This run uses the IHP SG13G2 PDK with a modified .lib file. The gates' delay, capacitance and power values were changed, so the results differ from those of the original IHP SG13G2. The other PDK files (.lef, .gds, wire RC) are unchanged.

<file path="config.mk">
export PLATFORM = ihp-sg13g2
export DESIGN_NAME = hazard_scoreboard_flat
export DESIGN_NICKNAME = d
export VERILOG_FILES = /design/src/rtl/hazard_scoreboard_if.sv /design/src/rtl/hazard_scoreboard.sv /design/src/flat_wrapper.sv
export SDC_FILE = /design/constraint.sdc
export NUM_CORES = 1
export LEC_CHECK = 0
export BUFFER_PORTS_ARGS = -buffer_cell sg13g2_buf_1
export CORE_ASPECT_RATIO = 2
export CORE_MARGIN = 20
export CORE_UTILIZATION = 31
export DETAILED_ROUTE_END_ITERATION = 10
export HOLD_SLACK_MARGIN = 0.15
export LIB_FILES = /design/modified/sg13g2_stdcell_typ_1p20V_25C.lib
export SLEW_MARGIN = 10
export SYNTH_ARGS = -nofsm -noshare
export SYNTH_HDL_FRONTEND = slang
export SYNTH_SLANG_ARGS = --single-unit
export TNS_END_PERCENT = 30
</file>
<file path="constraint.sdc">
create_clock -name CLK -period 3.2 [get_ports CLK]
set_input_delay 0 -clock CLK [delete_from_list [all_inputs] [get_ports CLK]]
set_output_delay 0 -clock CLK [all_outputs]
set_load 0.02 [all_outputs]
</file>
<file path="src/rtl/hazard_scoreboard_if.sv">
// rtl/hazard_scoreboard_if.sv - decode/hazard signal bundle between decode stage and hazard scoreboard
//
// Purpose: groups the decode-stage request signals and the hazard controller
// responses into one bundle.
// Ports (signals):
//   pipe_adv                      pipeline advances this cycle
//   id_valid, id_rs, id_rt        decode instruction valid and source selects
//   id_use_rs, id_use_rt          source actually read
//   id_wen, id_wsel, id_load      destination write enable/select, LW flag
//   id_branch, id_bne, id_equal   BEQ/BNE in decode, BNE select, operands equal
//   id_jump                       J/JAL/JR in decode
//   ctr_clear                     clear performance counters
//   stall, redirect, flush        hazard controls back to the pipeline
//   busy                          per-register pending-result flags
//   stall_cycles, redirect_count  performance counters
// Modports: master = decode side (drives requests), slave = scoreboard.
interface hazard_scoreboard_if #(
  parameter int NREGS  = 32,
  parameter int PERF_W = 32
) ();
  localparam int REG_W = $clog2(NREGS);

  logic              pipe_adv;
  logic              id_valid;
  logic [REG_W-1:0]  id_rs;
  logic [REG_W-1:0]  id_rt;
  logic              id_use_rs;
  logic              id_use_rt;
  logic              id_wen;
  logic [REG_W-1:0]  id_wsel;
  logic              id_load;
  logic              id_branch;
  logic              id_bne;
  logic              id_equal;
  logic              id_jump;
  logic              ctr_clear;
  logic              stall;
  logic              redirect;
  logic              flush;
  logic [NREGS-1:0]  busy;
  logic [PERF_W-1:0] stall_cycles;
  logic [PERF_W-1:0] redirect_count;

  modport master (
    output pipe_adv, id_valid, id_rs, id_rt, id_use_rs, id_use_rt,
           id_wen, id_wsel, id_load, id_branch, id_bne, id_equal,
           id_jump, ctr_clear,
    input  stall, redirect, flush, busy, stall_cycles, redirect_count
  );

  modport slave (
    input  pipe_adv, id_valid, id_rs, id_rt, id_use_rs, id_use_rt,
           id_wen, id_wsel, id_load, id_branch, id_bne, id_equal,
           id_jump, ctr_clear,
    output stall, redirect, flush, busy, stall_cycles, redirect_count
  );
endinterface

</file>
<file path="src/rtl/hazard_scoreboard.sv">
// rtl/hazard_scoreboard.sv - per-register latency scoreboard with branch redirect and fetch flush
//
// Purpose: decode-stage hazard controller. Tracks, per architectural register,
// how many pipeline advances remain before its pending result is forwardable,
// stalls decode while a consumed source is busy, redirects fetch on taken
// branches/jumps and flushes IF/ID for FLUSH_CYC advancing cycles afterwards.
// Ports:
//   CLK   clock
//   nRST  synchronous active-low reset
//   sb    hazard_scoreboard_if.slave (decode requests in, hazard controls and
//         performance counters out)
module hazard_scoreboard #(
  parameter int NREGS     = 32,
  parameter int ALU_LAT   = 0,
  parameter int LD_LAT    = 1,
  parameter int FLUSH_CYC = 1,
  parameter int PERF_W    = 32
) (
  input  logic               CLK,
  input  logic               nRST,
  hazard_scoreboard_if.slave sb
);
  localparam int REG_W   = $clog2(NREGS);
  localparam int MAX_LAT = (ALU_LAT > LD_LAT) ? ALU_LAT : LD_LAT;
  // Keep at least one bit of counter even when both latencies are zero.
  localparam int CNT_W   = (MAX_LAT < 1) ? 1 : $clog2(MAX_LAT + 1);
  localparam int FLUSH_W = $clog2(FLUSH_CYC + 1);

  localparam logic [CNT_W-1:0]   ALU_SET   = CNT_W'(ALU_LAT);
  localparam logic [CNT_W-1:0]   LD_SET    = CNT_W'(LD_LAT);
  localparam logic [FLUSH_W-1:0] FLUSH_SET = FLUSH_W'(FLUSH_CYC);

  logic [CNT_W-1:0]   cnt [NREGS];
  logic [FLUSH_W-1:0] flush_cnt;
  logic [PERF_W-1:0]  stall_cycles_q;
  logic [PERF_W-1:0]  redirect_count_q;

  logic [NREGS-1:0]   busy_vec;
  logic               flush_c;
  logic               stall_c;
  logic               issue;
  logic               taken;
  logic               redirect_c;
  logic               sb_write;
  logic [CNT_W-1:0]   set_val;

  // Register 0 is never written (sb_write excludes it), so its counter stays 0.
  always_comb begin
    busy_vec = '0;
    for (int r = 0; r < NREGS; r++) begin
      busy_vec[r] = (cnt[r] != '0);
    end
  end

  assign flush_c = (flush_cnt != '0);

  // Sources are checked against the pre-update scoreboard, so an instruction
  // whose destination equals its own source never stalls on itself.
  assign stall_c = sb.id_valid & ~flush_c &
                   ((sb.id_use_rs & busy_vec[sb.id_rs]) |
                    (sb.id_use_rt & busy_vec[sb.id_rt]));

  assign issue      = sb.id_valid & sb.pipe_adv & ~stall_c & ~flush_c;
  assign taken      = sb.id_jump | (sb.id_branch & (sb.id_equal ^ sb.id_bne));
  assign redirect_c = issue & taken;
  assign sb_write   = issue & sb.id_wen & (sb.id_wsel != '0);
  assign set_val    = sb.id_load ? LD_SET : ALU_SET;

  // Scoreboard: counts down only when the pipeline advances; a new write
  // overrides the decrement for its own entry.
  always_ff @(posedge CLK) begin
    if (!nRST) begin
      for (int r = 0; r < NREGS; r++) begin
        cnt[r] <= '0;
      end
    end else if (sb.pipe_adv) begin
      for (int r = 0; r < NREGS; r++) begin
        if (sb_write && (sb.id_wsel == REG_W'(r))) begin
          cnt[r] <= set_val;
        end else if (cnt[r] != '0) begin
          cnt[r] <= cnt[r] - 1'b1;
        end
      end
    end
  end

  // Flush window: opened by a redirect, shrinks only on advancing cycles.
  always_ff @(posedge CLK) begin
    if (!nRST) begin
      flush_cnt <= '0;
    end else if (redirect_c) begin
      flush_cnt <= FLUSH_SET;
    end else if (sb.pipe_adv && flush_cnt != '0) begin
      flush_cnt <= flush_cnt - 1'b1;
    end
  end

  // Saturating performance counters; clear wins over a same-cycle increment.
  always_ff @(posedge CLK) begin
    if (!nRST) begin
      stall_cycles_q   <= '0;
      redirect_count_q <= '0;
    end else if (sb.ctr_clear) begin
      stall_cycles_q   <= '0;
      redirect_count_q <= '0;
    end else begin
      if (stall_c && !(&stall_cycles_q)) begin
        stall_cycles_q <= stall_cycles_q + 1'b1;
      end
      if (redirect_c && !(&redirect_count_q)) begin
        redirect_count_q <= redirect_count_q + 1'b1;
      end
    end
  end

  assign sb.stall          = stall_c;
  assign sb.redirect       = redirect_c;
  assign sb.flush          = flush_c;
  assign sb.busy           = busy_vec;
  assign sb.stall_cycles   = stall_cycles_q;
  assign sb.redirect_count = redirect_count_q;
endmodule

</file>
<file path="src/flat_wrapper.sv">
// flat-port wrapper written by rule: the top's interface ports become plain ports
module hazard_scoreboard_flat 
#(
  parameter int NREGS     = 32,
  parameter int ALU_LAT   = 0,
  parameter int LD_LAT    = 1,
  parameter int FLUSH_CYC = 1,
  parameter int PERF_W    = 32
)
  (CLK, nRST, sb_pipe_adv, sb_id_valid, sb_id_rs, sb_id_rt, sb_id_use_rs, sb_id_use_rt, sb_id_wen, sb_id_wsel, sb_id_load, sb_id_branch, sb_id_bne, sb_id_equal, sb_id_jump, sb_ctr_clear, sb_stall, sb_redirect, sb_flush, sb_busy, sb_stall_cycles, sb_redirect_count);
  hazard_scoreboard_if #(.NREGS(NREGS), .PERF_W(PERF_W)) sb_i ();
  input  logic CLK;
  input  logic nRST;
  input wire logic [$bits(sb_i.pipe_adv)-1:0] sb_pipe_adv;
  input wire logic [$bits(sb_i.id_valid)-1:0] sb_id_valid;
  input wire logic [$bits(sb_i.id_rs)-1:0] sb_id_rs;
  input wire logic [$bits(sb_i.id_rt)-1:0] sb_id_rt;
  input wire logic [$bits(sb_i.id_use_rs)-1:0] sb_id_use_rs;
  input wire logic [$bits(sb_i.id_use_rt)-1:0] sb_id_use_rt;
  input wire logic [$bits(sb_i.id_wen)-1:0] sb_id_wen;
  input wire logic [$bits(sb_i.id_wsel)-1:0] sb_id_wsel;
  input wire logic [$bits(sb_i.id_load)-1:0] sb_id_load;
  input wire logic [$bits(sb_i.id_branch)-1:0] sb_id_branch;
  input wire logic [$bits(sb_i.id_bne)-1:0] sb_id_bne;
  input wire logic [$bits(sb_i.id_equal)-1:0] sb_id_equal;
  input wire logic [$bits(sb_i.id_jump)-1:0] sb_id_jump;
  input wire logic [$bits(sb_i.ctr_clear)-1:0] sb_ctr_clear;
  output wire logic [$bits(sb_i.stall)-1:0] sb_stall;
  output wire logic [$bits(sb_i.redirect)-1:0] sb_redirect;
  output wire logic [$bits(sb_i.flush)-1:0] sb_flush;
  output wire logic [$bits(sb_i.busy)-1:0] sb_busy;
  output wire logic [$bits(sb_i.stall_cycles)-1:0] sb_stall_cycles;
  output wire logic [$bits(sb_i.redirect_count)-1:0] sb_redirect_count;
  assign sb_i.pipe_adv = sb_pipe_adv;
  assign sb_i.id_valid = sb_id_valid;
  assign sb_i.id_rs = sb_id_rs;
  assign sb_i.id_rt = sb_id_rt;
  assign sb_i.id_use_rs = sb_id_use_rs;
  assign sb_i.id_use_rt = sb_id_use_rt;
  assign sb_i.id_wen = sb_id_wen;
  assign sb_i.id_wsel = sb_id_wsel;
  assign sb_i.id_load = sb_id_load;
  assign sb_i.id_branch = sb_id_branch;
  assign sb_i.id_bne = sb_id_bne;
  assign sb_i.id_equal = sb_id_equal;
  assign sb_i.id_jump = sb_id_jump;
  assign sb_i.ctr_clear = sb_ctr_clear;
  assign sb_stall = sb_i.stall;
  assign sb_redirect = sb_i.redirect;
  assign sb_flush = sb_i.flush;
  assign sb_busy = sb_i.busy;
  assign sb_stall_cycles = sb_i.stall_cycles;
  assign sb_redirect_count = sb_i.redirect_count;
  hazard_scoreboard #(.NREGS(NREGS), .ALU_LAT(ALU_LAT), .LD_LAT(LD_LAT), .FLUSH_CYC(FLUSH_CYC), .PERF_W(PERF_W)) u_core (.CLK(CLK), .nRST(nRST), .sb(sb_i));
endmodule
</file>
<file path="ihp-sg13g2_excerpts/config.mk">
# Some lines of ihp-sg13g2/config.mk
# The design's config.mk overrides what is set with ?=.
export DONT_USE_CELLS += \
sg13g2_lgcp_1 \
sg13g2_sighold \
sg13g2_slgcp_1 \
sg13g2_dfrbp_2
export IO_PLACER_V ?= Metal2
export IO_PLACER_H ?= Metal3
export MIN_ROUTING_LAYER    ?= Metal2
export MAX_ROUTING_LAYER    ?= Metal5
</file>
<file path="ihp-sg13g2_excerpts/tech.lef">
# Some lines of ihp-sg13g2/lef/sg13g2_tech.lef
LAYER Metal2
  TYPE ROUTING ;
  DIRECTION VERTICAL ;
  PITCH 0.48 ;
  WIDTH 0.20 ;
END Metal2
LAYER Metal3
  TYPE ROUTING ;
  DIRECTION HORIZONTAL ;
  PITCH 0.42 ;
  WIDTH 0.20 ;
END Metal3
LAYER Metal4
  TYPE ROUTING ;
  DIRECTION VERTICAL ;
  PITCH 0.48 ;
  WIDTH 0.20 ;
END Metal4
LAYER Metal5
  TYPE ROUTING ;
  DIRECTION HORIZONTAL ;
  PITCH 0.42 ;
  WIDTH 0.20 ;
END Metal5
# Some lines of ihp-sg13g2/lef/sg13g2_stdcell.lef
SITE CoreSite
  CLASS CORE ;
  SIZE 0.48 BY 3.78 ;
END CoreSite
</file>
<file path="ihp-sg13g2_excerpts/setRC.tcl">
# Some lines of ihp-sg13g2/setRC.tcl
# Resistance in kohm and capacitance in pF, per um of wire. Final timing uses extracted values instead.
set_layer_rc -layer Metal2 -resistance 2.53519E-03 -capacitance 1.69121E-04
set_layer_rc -layer Metal3 -resistance 1.54329E-03 -capacitance 1.82832E-04
set_layer_rc -layer Metal4 -resistance 6.31424E-04 -capacitance 1.66454E-04
set_layer_rc -layer Metal5 -resistance 6.84051E-04 -capacitance 8.57431E-05
set_wire_rc -signal -resistance 2.07259E-03 -capacitance 1.73072E-04
set_wire_rc -clock -resistance 2.48603E-03 -capacitance 1.44812E-04
</file>
<file path="ihp-sg13g2_excerpts/modified/cells.lib">
/* Modified .lib (not the original IHP SG13G2 values) */
/* Excerpt of the modified library that the flow read. It holds, for a selection of cell families,
   the type with the most total area after synthesis. Some cells of the worst setup path after
   layout are included. Delay tables are given for some arcs of that path, cut to the rows and
   columns near its slews and loads. Where several tables fit an arc's edges, the slowest sets its
   delay; tables that set no delay on this path are left out. Further tables are examples, with
   their first few index points only. Everything else is left out. */
/* /design/modified/sg13g2_stdcell_typ_1p20V_25C.lib (modified) */
library (sg13g2_stdcell_typ_1p20V_25C) {
  delay_model : table_lookup;
  capacitive_load_unit (1,pf);
  leakage_power_unit : "1pW";
  time_unit : "1ns";
  voltage_unit : "1V";
  input_threshold_pct_fall : 50;
  input_threshold_pct_rise : 50;
  nom_voltage : 1.2;
  output_threshold_pct_fall : 50;
  output_threshold_pct_rise : 50;
  slew_lower_threshold_pct_fall : 20;
  slew_lower_threshold_pct_rise : 20;
  slew_upper_threshold_pct_fall : 80;
  slew_upper_threshold_pct_rise : 80;
  power_lut_template (POWER_7x7ds1) {
    variable_1 : input_transition_time;
    variable_2 : total_output_net_capacitance;
  }
  lu_table_template (TIMING_DELAY_7x7ds1) {
    variable_1 : input_net_transition;
    variable_2 : total_output_net_capacitance;
  }
  power_lut_template (passive_POWER_7x1ds1) {
    variable_1 : input_transition_time;
  }
  cell (sg13g2_a21oi_1) {
    area : 9.072;
    cell_leakage_power : 99.595;
    pin (Y) {
      direction : "output";
      function : "!((A1*A2)+B1)";
      max_capacitance : 0.3;
    }
    pin (A1) {
      direction : "input";
      capacitance : 0.00370712;
      rise_capacitance : 0.00367268;
      fall_capacitance : 0.00374156;
    }
    pin (A2) {
      direction : "input";
      capacitance : 0.00375087;
      rise_capacitance : 0.00380786;
      fall_capacitance : 0.00369389;
    }
    pin (B1) {
      direction : "input";
      capacitance : 0.0035403;
      rise_capacitance : 0.00362702;
      fall_capacitance : 0.00345358;
    }
  }
  cell (sg13g2_a22oi_1) {
    area : 10.8486;
    pin (Y) {
      direction : "output";
      function : "!((A1*A2)+(B1*B2))";
      max_capacitance : 0.3;
      timing () {
        related_pin : "B1";
        timing_sense : negative_unate;
        timing_type : combinational;
        when : "(A1 * !A2)";
        cell_fall (TIMING_DELAY_7x7ds1) {
          index_1 ("0.0966, 0.174, 0.3294");
          index_2 ("0.001, 0.0234");
          values ( \
            "0.0728828, 0.190148", \
            "0.0904396, 0.225519", \
            "0.114187, 0.283478" \
          );
        }
      }
    }
    pin (A1) {
      direction : "input";
      capacitance : 0.00381744;
      rise_capacitance : 0.0037891;
      fall_capacitance : 0.00384578;
    }
    pin (A2) {
      direction : "input";
      capacitance : 0.0038077;
      rise_capacitance : 0.00387088;
      fall_capacitance : 0.00374453;
    }
    pin (B1) {
      direction : "input";
      capacitance : 0.00373658;
      rise_capacitance : 0.00390531;
      fall_capacitance : 0.00356786;
    }
    pin (B2) {
      direction : "input";
      capacitance : 0.00370893;
      rise_capacitance : 0.00378691;
      fall_capacitance : 0.00363096;
    }
  }
  cell (sg13g2_and2_1) {
    area : 9.072;
    cell_leakage_power : 82.566;
    pin (X) {
      direction : "output";
      function : "(A*B)";
      max_capacitance : 0.3;
    }
    pin (A) {
      direction : "input";
      capacitance : 0.00350873;
      rise_capacitance : 0.00351123;
      fall_capacitance : 0.00350622;
    }
    pin (B) {
      direction : "input";
      capacitance : 0.00349985;
      rise_capacitance : 0.00357351;
      fall_capacitance : 0.00342618;
    }
  }
  cell (sg13g2_and4_1) {
    area : 14.5152;
    pin (X) {
      direction : "output";
      function : "(A*B*C*D)";
      max_capacitance : 0.3;
      timing () {
        related_pin : "D";
        timing_sense : positive_unate;
        timing_type : combinational;
        cell_rise (TIMING_DELAY_7x7ds1) {
          index_1 ("0.0186, 0.0966");
          index_2 ("0.001, 0.0234");
          values ( \
            "0.247214, 0.393852", \
            "0.296686, 0.444001" \
          );
        }
      }
    }
    pin (A) {
      direction : "input";
      capacitance : 0.00327028;
      rise_capacitance : 0.00325183;
      fall_capacitance : 0.00328873;
    }
    pin (B) {
      direction : "input";
      capacitance : 0.00344419;
      rise_capacitance : 0.00349176;
      fall_capacitance : 0.00339661;
    }
    pin (C) {
      direction : "input";
      capacitance : 0.00343784;
      rise_capacitance : 0.00349826;
      fall_capacitance : 0.00337743;
    }
    pin (D) {
      direction : "input";
      capacitance : 0.00344883;
      rise_capacitance : 0.00352227;
      fall_capacitance : 0.00337537;
    }
  }
  cell (sg13g2_buf_1) {
    area : 7.2576;
    cell_leakage_power : 56.2617;
    pin (X) {
      direction : "output";
      function : "A";
      max_capacitance : 0.3;
    }
    pin (A) {
      direction : "input";
      capacitance : 0.00289714;
      rise_capacitance : 0.00293469;
      fall_capacitance : 0.00285958;
    }
  }
  cell (sg13g2_dfrbpq_1) {
    area : 48.9888;
    cell_leakage_power : 433.939;
    pin (Q) {
      direction : "output";
      function : "IQ";
      max_capacitance : 0.3;
      timing () {
        related_pin : "CLK";
        timing_sense : non_unate;
        timing_type : rising_edge;
        cell_fall (TIMING_DELAY_7x7ds1) {
          index_1 ("0.0186, 0.0966, 0.174");
          index_2 ("0.0234, 0.039");
          values ( \
            "0.294856, 0.343661", \
            "0.348063, 0.39706", \
            "0.383671, 0.432615" \
          );
        }
      }
    }
    pin (CLK) {
      direction : "input";
      capacitance : 0.00310204;
      rise_capacitance : 0.00332567;
      fall_capacitance : 0.00284114;
      internal_power () {
        rise_power (passive_POWER_7x1ds1) {
          index_1 ("0.0186, 0.0966, 0.174");
          values ( \
            "0.0145818, 0.0140719, 0.0141067" \
          );
        }
      }
    }
    pin (D) {
      direction : "input";
      capacitance : 0.00158997;
      rise_capacitance : 0.00157867;
      fall_capacitance : 0.00160129;
    }
    pin (RESET_B) {
      direction : "input";
      capacitance : 0.00569706;
      rise_capacitance : 0.00570818;
      fall_capacitance : 0.00568779;
    }
    ff (IQ,IQN) {
      clear : "RESET_B'";
      clocked_on : "CLK";
      next_state : "D";
    }
  }
  cell (sg13g2_dlygate4sd3_1) {
    area : 16.3296;
    pin (X) {
      direction : "output";
      function : "A";
      max_capacitance : 0.3;
      timing () {
        related_pin : "A";
        timing_sense : positive_unate;
        timing_type : combinational;
        cell_rise (TIMING_DELAY_7x7ds1) {
          index_1 ("0.0186, 0.0966");
          index_2 ("0.001, 0.0234, 0.039");
          values ( \
            "0.531379, 0.651351, 0.720409", \
            "0.59393, 0.713961, 0.782894" \
          );
        }
      }
    }
    pin (A) {
      direction : "input";
      capacitance : 0.00192224;
      rise_capacitance : 0.00189844;
      fall_capacitance : 0.00194605;
    }
  }
  cell (sg13g2_inv_1) {
    area : 5.4432;
    cell_leakage_power : 42.8422;
    pin (Y) {
      direction : "output";
      function : "!(A)";
      max_capacitance : 0.3;
      timing () {
        related_pin : "A";
        timing_sense : negative_unate;
        timing_type : combinational;
        cell_rise (TIMING_DELAY_7x7ds1) {
          index_1 ("0.0186, 0.0966, 0.174");
          index_2 ("0.001, 0.0234, 0.039");
          values ( \
            "0.038456, 0.158757, 0.239616", \
            "0.0744885, 0.238199, 0.32228", \
            "0.0924889, 0.301126, 0.395013" \
          );
        }
      }
    }
    pin (A) {
      direction : "input";
      capacitance : 0.00318287;
      rise_capacitance : 0.00324031;
      fall_capacitance : 0.00312544;
    }
  }
  cell (sg13g2_mux4_1) {
    area : 38.1024;
    cell_leakage_power : 483.574;
    pin (X) {
      direction : "output";
      function : "(A0*(!S0*!S1))+(A1*(S0*!S1))+(A2*(!S0*S1))+(A3*(S0*S1))";
      max_capacitance : 0.3;
      timing () {
        related_pin : "A3";
        timing_sense : positive_unate;
        timing_type : combinational;
        cell_fall (TIMING_DELAY_7x7ds1) {
          index_1 ("0.0966, 0.174");
          index_2 ("0.001, 0.0234, 0.039");
          values ( \
            "0.234584, 0.328317, 0.375064", \
            "0.263489, 0.357855, 0.404392" \
          );
        }
      }
      internal_power () {
        related_pin : "S1";
        rise_power (POWER_7x7ds1) {
          index_1 ("0.0186, 0.0966");
          index_2 ("0.001, 0.0234");
          values ( \
            "0.0103367, 0.0107526", \
            "0.0107445, 0.0112483" \
          );
        }
      }
    }
    pin (A0) {
      direction : "input";
      capacitance : 0.00269893;
      rise_capacitance : 0.0027411;
      fall_capacitance : 0.00265675;
    }
    pin (A1) {
      direction : "input";
      capacitance : 0.00267695;
      rise_capacitance : 0.00271653;
      fall_capacitance : 0.00263737;
    }
    pin (A2) {
      direction : "input";
      capacitance : 0.00269762;
      rise_capacitance : 0.00273812;
      fall_capacitance : 0.00265712;
    }
    pin (A3) {
      direction : "input";
      capacitance : 0.00275753;
      rise_capacitance : 0.00279689;
      fall_capacitance : 0.00271815;
    }
    pin (S0) {
      direction : "input";
      capacitance : 0.00800132;
      rise_capacitance : 0.00953574;
      fall_capacitance : 0.00646689;
    }
    pin (S1) {
      direction : "input";
      capacitance : 0.00486751;
      rise_capacitance : 0.0049211;
      fall_capacitance : 0.00481392;
    }
  }
  cell (sg13g2_nand2_1) {
    area : 7.2576;
    cell_leakage_power : 44.6851;
    pin (Y) {
      direction : "output";
      function : "!(A*B)";
      max_capacitance : 0.3;
    }
    pin (A) {
      direction : "input";
      capacitance : 0.00285707;
      rise_capacitance : 0.00289836;
      fall_capacitance : 0.00281578;
    }
    pin (B) {
      direction : "input";
      capacitance : 0.00294834;
      rise_capacitance : 0.00306507;
      fall_capacitance : 0.0028316;
    }
  }
  cell (sg13g2_nand2b_1) {
    area : 9.072;
    pin (Y) {
      direction : "output";
      function : "!(!A_N*B)";
      max_capacitance : 0.3;
      timing () {
        related_pin : "B";
        timing_sense : negative_unate;
        timing_type : combinational;
        cell_rise (TIMING_DELAY_7x7ds1) {
          index_1 ("0.0186, 0.0966");
          index_2 ("0.001, 0.0234");
          values ( \
            "0.0326959, 0.113109", \
            "0.065424, 0.167285" \
          );
        }
      }
    }
    pin (A_N) {
      direction : "input";
      capacitance : 0.00221976;
      rise_capacitance : 0.00224938;
      fall_capacitance : 0.00219014;
    }
    pin (B) {
      direction : "input";
      capacitance : 0.00299512;
      rise_capacitance : 0.00311227;
      fall_capacitance : 0.00287797;
    }
  }
  cell (sg13g2_nor2_1) {
    area : 7.2576;
    cell_leakage_power : 53.071;
    pin (Y) {
      direction : "output";
      function : "!(A+B)";
      max_capacitance : 0.3;
      timing () {
        related_pin : "B";
        timing_sense : negative_unate;
        timing_type : combinational;
        cell_rise (TIMING_DELAY_7x7ds1) {
          index_1 ("0.0966, 0.174");
          index_2 ("0.001, 0.0234");
          values ( \
            "0.0769802, 0.268208", \
            "0.0932899, 0.312113" \
          );
        }
      }
    }
    pin (A) {
      direction : "input";
      capacitance : 0.00377044;
      rise_capacitance : 0.0037351;
      fall_capacitance : 0.00380578;
    }
    pin (B) {
      direction : "input";
      capacitance : 0.00361963;
      rise_capacitance : 0.00371103;
      fall_capacitance : 0.00352822;
    }
  }
  cell (sg13g2_o21ai_1) {
    area : 9.072;
    cell_leakage_power : 106.378;
    pin (Y) {
      direction : "output";
      function : "!((A1+A2)*B1)";
      max_capacitance : 0.3;
      timing () {
        related_pin : "A1";
        timing_sense : negative_unate;
        timing_type : combinational;
        cell_rise (TIMING_DELAY_7x7ds1) {
          index_1 ("0.0186, 0.0966, 0.174");
          index_2 ("0.001, 0.0234, 0.039");
          values ( \
            "0.0748625, 0.250462, 0.370702", \
            "0.10679, 0.286756, 0.407313", \
            "0.12755, 0.317817, 0.438815" \
          );
        }
      }
      internal_power () {
        related_pin : "B1";
        rise_power (POWER_7x7ds1) {
          index_1 ("0.0186, 0.0966");
          index_2 ("0.001, 0.0234");
          values ( \
            "0.00203685, 0.00265452", \
            "0.00185239, 0.00237064" \
          );
        }
      }
    }
    pin (A1) {
      direction : "input";
      capacitance : 0.00465274;
      rise_capacitance : 0.00478057;
      fall_capacitance : 0.00452491;
    }
    pin (A2) {
      direction : "input";
      capacitance : 0.00461003;
      rise_capacitance : 0.00486801;
      fall_capacitance : 0.00435205;
    }
    pin (B1) {
      direction : "input";
      capacitance : 0.00442929;
      rise_capacitance : 0.00455348;
      fall_capacitance : 0.0043051;
    }
  }
  cell (sg13g2_or3_1) {
    area : 12.7008;
    cell_leakage_power : 76.8115;
    pin (X) {
      direction : "output";
      function : "(A+B+C)";
      max_capacitance : 0.3;
      timing () {
        related_pin : "A";
        timing_sense : positive_unate;
        timing_type : combinational;
        cell_rise (TIMING_DELAY_7x7ds1) {
          index_1 ("0.0186, 0.0966, 0.174");
          index_2 ("0.001, 0.0234");
          values ( \
            "0.08586, 0.175822", \
            "0.140238, 0.230724", \
            "0.177208, 0.269147" \
          );
        }
      }
    }
    pin (A) {
      direction : "input";
      capacitance : 0.00360598;
      rise_capacitance : 0.00362069;
      fall_capacitance : 0.00359129;
    }
    pin (B) {
      direction : "input";
      capacitance : 0.00351341;
      rise_capacitance : 0.00356449;
      fall_capacitance : 0.00346232;
    }
    pin (C) {
      direction : "input";
      capacitance : 0.00334028;
      rise_capacitance : 0.00347415;
      fall_capacitance : 0.00320642;
    }
  }
  cell (sg13g2_tiehi) {
    area : 7.2576;
    cell_leakage_power : 46.4529;
    pin (L_HI) {
      direction : "output";
      function : "1";
    }
  }
  cell (sg13g2_xnor2_1) {
    area : 14.5152;
    cell_leakage_power : 126.599;
    pin (Y) {
      direction : "output";
      function : "!(A^B)";
      max_capacitance : 0.3;
      timing () {
        related_pin : "A";
        timing_sense : non_unate;
        timing_type : combinational;
        cell_rise (TIMING_DELAY_7x7ds1) {
          index_1 ("0.0186, 0.0966");
          index_2 ("0.001, 0.0234");
          values ( \
            "0.0533082, 0.182687", \
            "0.080299, 0.214211" \
          );
        }
      }
    }
    pin (A) {
      direction : "input";
      capacitance : 0.00742076;
      rise_capacitance : 0.00746457;
      fall_capacitance : 0.00737695;
    }
    pin (B) {
      direction : "input";
      capacitance : 0.00671657;
      rise_capacitance : 0.00674469;
      fall_capacitance : 0.00668845;
    }
  }
}
</file>
Results with the modified .lib:
* The excerpt's cells in the synthesized netlist *
instances and area
  cell                           number  total area (µm²)
  dfrbpq_1                       97      4751.9
  o21ai_1                        71      644.1
  mux4_1                         14      533.4
  or3_1                          37      469.9
  nand2_1                        56      406.4
  a21oi_1                        42      381.0
  and2_1                         28      254.0
  nor2_1                         34      246.8
  and4_1                         11      159.7
  buf_1                          20      145.2
  inv_1                          25      136.1
  xnor2_1                        7       101.6
  nand2b_1                       6       54.4
  a22oi_1                        1       10.8
  tiehi                          1       7.3
  types not in the excerpt (17)  144     1836.2
  total                          594     10138.8

* Slew, load and delay along the final worst setup path *
With extracted wires. A load is pins plus wire; the timer also models wire resistance, so a delay can differ from the table's value at that load.

launch
  path type = reg2reg
  launch clock arrival = 0.5528 ns

arc by arc
  cell           timing arc  edges       wire delay to the input (ns)  input slew (ns)  fanout  load (pF)  arc delay (ns)  output arrival (ns)
  dfrbpq_1       CLK->Q      rise->fall  0.0000                        0.0564           4       0.0239     0.3219          0.8747
  mux4_1         A3->X       fall->fall  0.0006                        0.1117           1       0.0049     0.2564          1.1318
  nand2b_1       B->Y        fall->rise  0.0000                        0.0560           1       0.0063     0.0698          1.2016
  and4_1         D->X        rise->rise  0.0001                        0.0588           1       0.0136     0.3555          1.5571
  nor4_2         A->Y        rise->fall  0.0003                        0.1400           3       0.0183     0.1361          1.6935
  nor2_1         B->Y        fall->rise  0.0004                        0.1022           3       0.0123     0.1755          1.8694
  buf_1          A->X        rise->rise  0.0001                        0.1656           7       0.0426     0.3414          2.2109
  buf_1          A->X        rise->rise  0.0004                        0.2752           6       0.0298     0.3224          2.5337
  a22oi_1        B1->Y       rise->fall  0.0002                        0.1977           1       0.0044     0.1150          2.6489
  nor2b_1        A->Y        fall->rise  0.0000                        0.0819           1       0.0033     0.0909          2.7398
  dlygate4sd3_1  A->X        rise->rise  0.0000                        0.0757           1       0.0026     0.5855          3.3253

at the end point
  arrival time = 3.3254 ns
  required time = 3.5885 ns
  setup slack = 0.2631 ns

Results with the modified .lib:
==> impl_results.md <==
* Count of pins over their slew limit at 0
* Pwr dens at 336 nW/um^2
* Reg2reg start: u_core.cnt[1][11]$_DFFE_PP_
* Clock latency on the worst-skew pair at 0.55 ns
* Unrepaired setup endpoints after global routing: false
* Critical path capture point type: flop
* Instance count of the mapped netlist at 594
* Total of fill cells in the finished design at 1985
* Maximum number of pins on one net before global-route repair at 17
* Transition time at the pin with the least slew margin at 0.902 ns
* Failing checks: max-fanout violations
* Register area share after synthesis at 0.469
* Dominant cell type by area after synthesis: dfrbpq_1
* Maximum level of the CTS H-tree at 4
* Horizontal extent of the die at 168 um
* GR Overflow Total at 0
* Post_cts resized at 0
* Half-perimeter wire length of the detailed placement result at 19200 um
* Core outline area at 31900 um^2
* Relative max-transition margin at 0.640
* Max Buffers Root-to-Sink at 2
* Most numerous cell types in the synthesized netlist: dfrbpq_1, o21ai_1, nand2_1
* Count of endpoints failing hold in the final timing report at 0
* Via/cell ratio at 5.86
* CTS buffer count at 17
* Routed length per instance at 27.4 um
* Depth of the worst register-to-register path at 10
* Run status: finished with violations
* Minimum clock period after layout at 2.94 ns
* Final TNS setup at 0 ns
* Antenna violations before repair at 0
* Count of inserted antenna diode cells at 0
* R2R Path End: u_core.sb.flush$_SDFFE_PN0P_
* Crit Path Max Fanout at 7
* Height of the chip at 296 um
* Antenna violation net count after detailed routing at 0
* Initial standard-cell utilization of the core at 0.318
* Final cycle utilization of the critical path at 0.918
* # Max-Cap Violations at 0
* Clock sink total at 97
* Flip-flop and latch count after synthesis at 97
* Global routing usage summed across all routing layers at 0.0655
* Critical path's most frequent cell: buf_1
* Metal2 wire length at 13100 um
* Number of remaining DRC errors at 0
* Area share of the largest cell type after synthesis at 0.469
* Fraction of final layout cells sized beyond drive strength 1 at 0.0471
* IR Drop Worst-Case VDD at 0.00600 V
* Count of input and output buffers at 126
* Avg Inst Size Synth at 17.1 um^2
* Number of nets in the final layout at 885
* Layout overhead on the synthesized area at 26.3%
* Cell with the largest stage delay on the worst path: dlygate4sd3_1
* Synth area leaders: dfrbpq_1, o21ai_1, mux4_1
* Clock input transition at the sequential cells of the worst setup and hold paths at 0.06 ns
* Number of warnings issued by yosys at 1
* Count of final setup violators at 0
* Cell chosen for the clock root: buf_8
* Dominant cell by count in the synthesized netlist: dfrbpq_1
* Slack of the worst reg-to-reg path at 0.26 ns
* DR WL Metal3 at 10100 um
* Number of buffers and inverters on the critical path at 3
* Hold path endpoint: u_core.sb.redirect_count[31]$_SDFFE_PP0P_
* Number of top-level pins at 127
* Number of max-fanout violations in the final report at 1
* Min-Delay Startpoint: sb_id_jump
* Metal4 WL post-DR at 622 um
* Well tap count at 0
* Summed instance area of the synthesized netlist at 10100 um^2
* Placed cell count at 821
* Crit-path cells: mux4_1 -> nand2b_1 -> and4_1 -> nor4_2 -> nor2_1 -> buf_1 -> buf_1 -> a22oi_1 -> nor2b_1 -> dlygate4sd3_1
* Post-Route WL at 23900 um
* Critical path launch point type: flop
* Vias at 5099
* Pleak at 984 nW
* First-pass GRT wire length at 36300 um
* Hold Path Depth at 6
* Family of cells with the greatest summed delay on the critical path: buffers and inverters
* Classification of the worst setup path: flop to flop
* Clock tree from TritonCTS: done
* Most frequently used flop master after synthesis: dfrbpq_1
* Class of the most critical hold timing path: input pin to flop
* Critical path data required time at 3.59 ns
* Non-filler cells in the finished layout at 870
* Final RePlAce weighted congestion at 0.546
* Via count of the first global-routing pass at 4944
* Maximum clock rate at 0.340 GHz
* Delay contributed by the slowest stage of the critical path at 0.59 ns
* Cell row count at 66
* Violation count after the first detailed-route iteration at 322
* Final clock skew at 0.00514 ns
* Length of the first detailed-routing pass in iterations at 4
* Distinct cell type count after synthesis at 32
* Critical Path AT at 3.33 ns
* Total die area at 49700 um^2
through the flow:
stage               total power [mW]   util  instance area (um^2)  hold WS (ns)  worst slack, ns
global placement                2.35  0.366                 11700         0.429            0.267
finish                          4.30  0.402                 12800         0.167            0.263
floorplan                       2.32      -                 10800         0.126            0.613
detailed placement              2.35  0.366                 11700         0.436            0.168
CTS                             4.33  0.402                 12800         0.174           0.0161
global route                    4.40  0.402                 12800         0.217           0.0243
power by group:
part | internal [mW] | total (mW) | switching [mW]
sequential | 2.15 | 2.15 | 0.00123
clock | 1.52 | 1.97 | 0.452
combinational | 0.0857 | 0.177 | 0.0911
sequential cells by signal, indices dropped and copies added, names as in the netlist:
signal,cells
u_core.cnt,32
u_core.sb.flush,1
u_core.sb.redirect_count,32
u_core.sb.stall_cycles,32
worst max-delay path by stage:
| stage | startpoint | endpoint | depth (start not counted) |
|---|---|---|---|
| final | u_core.cnt[1][11]$_DFFE_PP_ | u_core.sb.flush$_SDFFE_PN0P_ | 10 |
| after global routing | u_core.cnt[1][8]$_DFFE_PP_ | u_core.sb.flush$_SDFFE_PN0P_ | 10 |
| after CTS | u_core.cnt[1][14]$_DFFE_PP_ | sb_stall | 9 |
| after detailed placement | sb_id_rs[1] | u_core.sb.stall_cycles[18]$_SDFFE_PP0P_ | 11 |
| after global placement | sb_id_rs[1] | u_core.sb.stall_cycles[20]$_SDFFE_PP0P_ | 11 |
| after floorplan | u_core.sb.stall_cycles[1]$_SDFFE_PP0P_ | u_core.sb.stall_cycles[22]$_SDFFE_PP0P_ | 10 |
cells by family after synthesis:
group                     Yosys count  share of synthesized area
buffers and inverters              64                     0.0555
muxes                              42                      0.103
xor gates and xnor gates            8                     0.0115
AOI/OAI and AO/OA                 116                      0.105
DFF                                97                      0.469
and+or+nand+nor                   266                      0.256
other                               1                   0.000716
repair_timing:
| action | 4_1_cts | 5_1_grt |
|---|---|---|
| setup buffers | 0 | 2 |
| setup endpoints to repair | 1 | 2 |
| pin swaps | 1 | 2 |
| hold buffers | 15 | 0 |
| endpoints found under the hold margin | 38 | 0 |
cells in the final DEF, fill, tap and decap left out:
cell type,netlist,routed
nor2_1,34,34
a21o_1,1,1
nor4_2,4,4
or2_1,9,9
nor3_1,15,15
nand2b_1,6,6
nand2_1,56,56
tiehi,1,97
buf_1,20,168
mux2_1,28,28
or3_1,37,37
and4_1,11,11
dfrbpq_1,97,97
mux4_1,14,14
buf_8,6,2
nor2b_1,6,6
or4_1,5,5
and3_1,6,6
nor2_2,1,1
xnor2_1,7,7
a22oi_1,1,1
o21ai_1,71,71
nand4_1,22,22
nand3_1,20,20
a221oi_1,1,1
a21oi_1,42,42
dlygate4sd3_1,0,15
and2_1,28,28
inv_1,25,25
buf_2,9,18
buf_16,0,16
xor2_1,1,1
nor4_1,6,6
worst reg2reg max path, delay by kind of cell (launching register included):
kind / cells / stage delay, ns
buffers and inverters: 3 / 1.25
and+or+nand+nor: 5 / 0.84
DFF: 1 / 0.32
muxes: 1 / 0.26
AOI/OAI and AO/OA: 1 / 0.12
per-layer routing:
metal / global-route usage / vias to the layer above / part of all wire
Metal1: - / 2667 / -
Metal2: 0.177 / 2315 / 0.55
Metal3: 0.0939 / 117 / 0.43
Metal4: 0.000721 / 0 / 0.026
Metal5: 0 / - / 0
area by class of cell:
type | count | area [um^2] | area share
tie cells | 97 | 704 | 0.0550
multi-input cells | 432 | 4820 | 0.376
flip-flops and latches | 97 | 4750 | 0.371
inverters | 25 | 136 | 0.0106
repair buffers | 187 | 1520 | 0.118
clock buffers | 32 | 885 | 0.0691
Note: power is estimated with default switching activity, not from simulation.
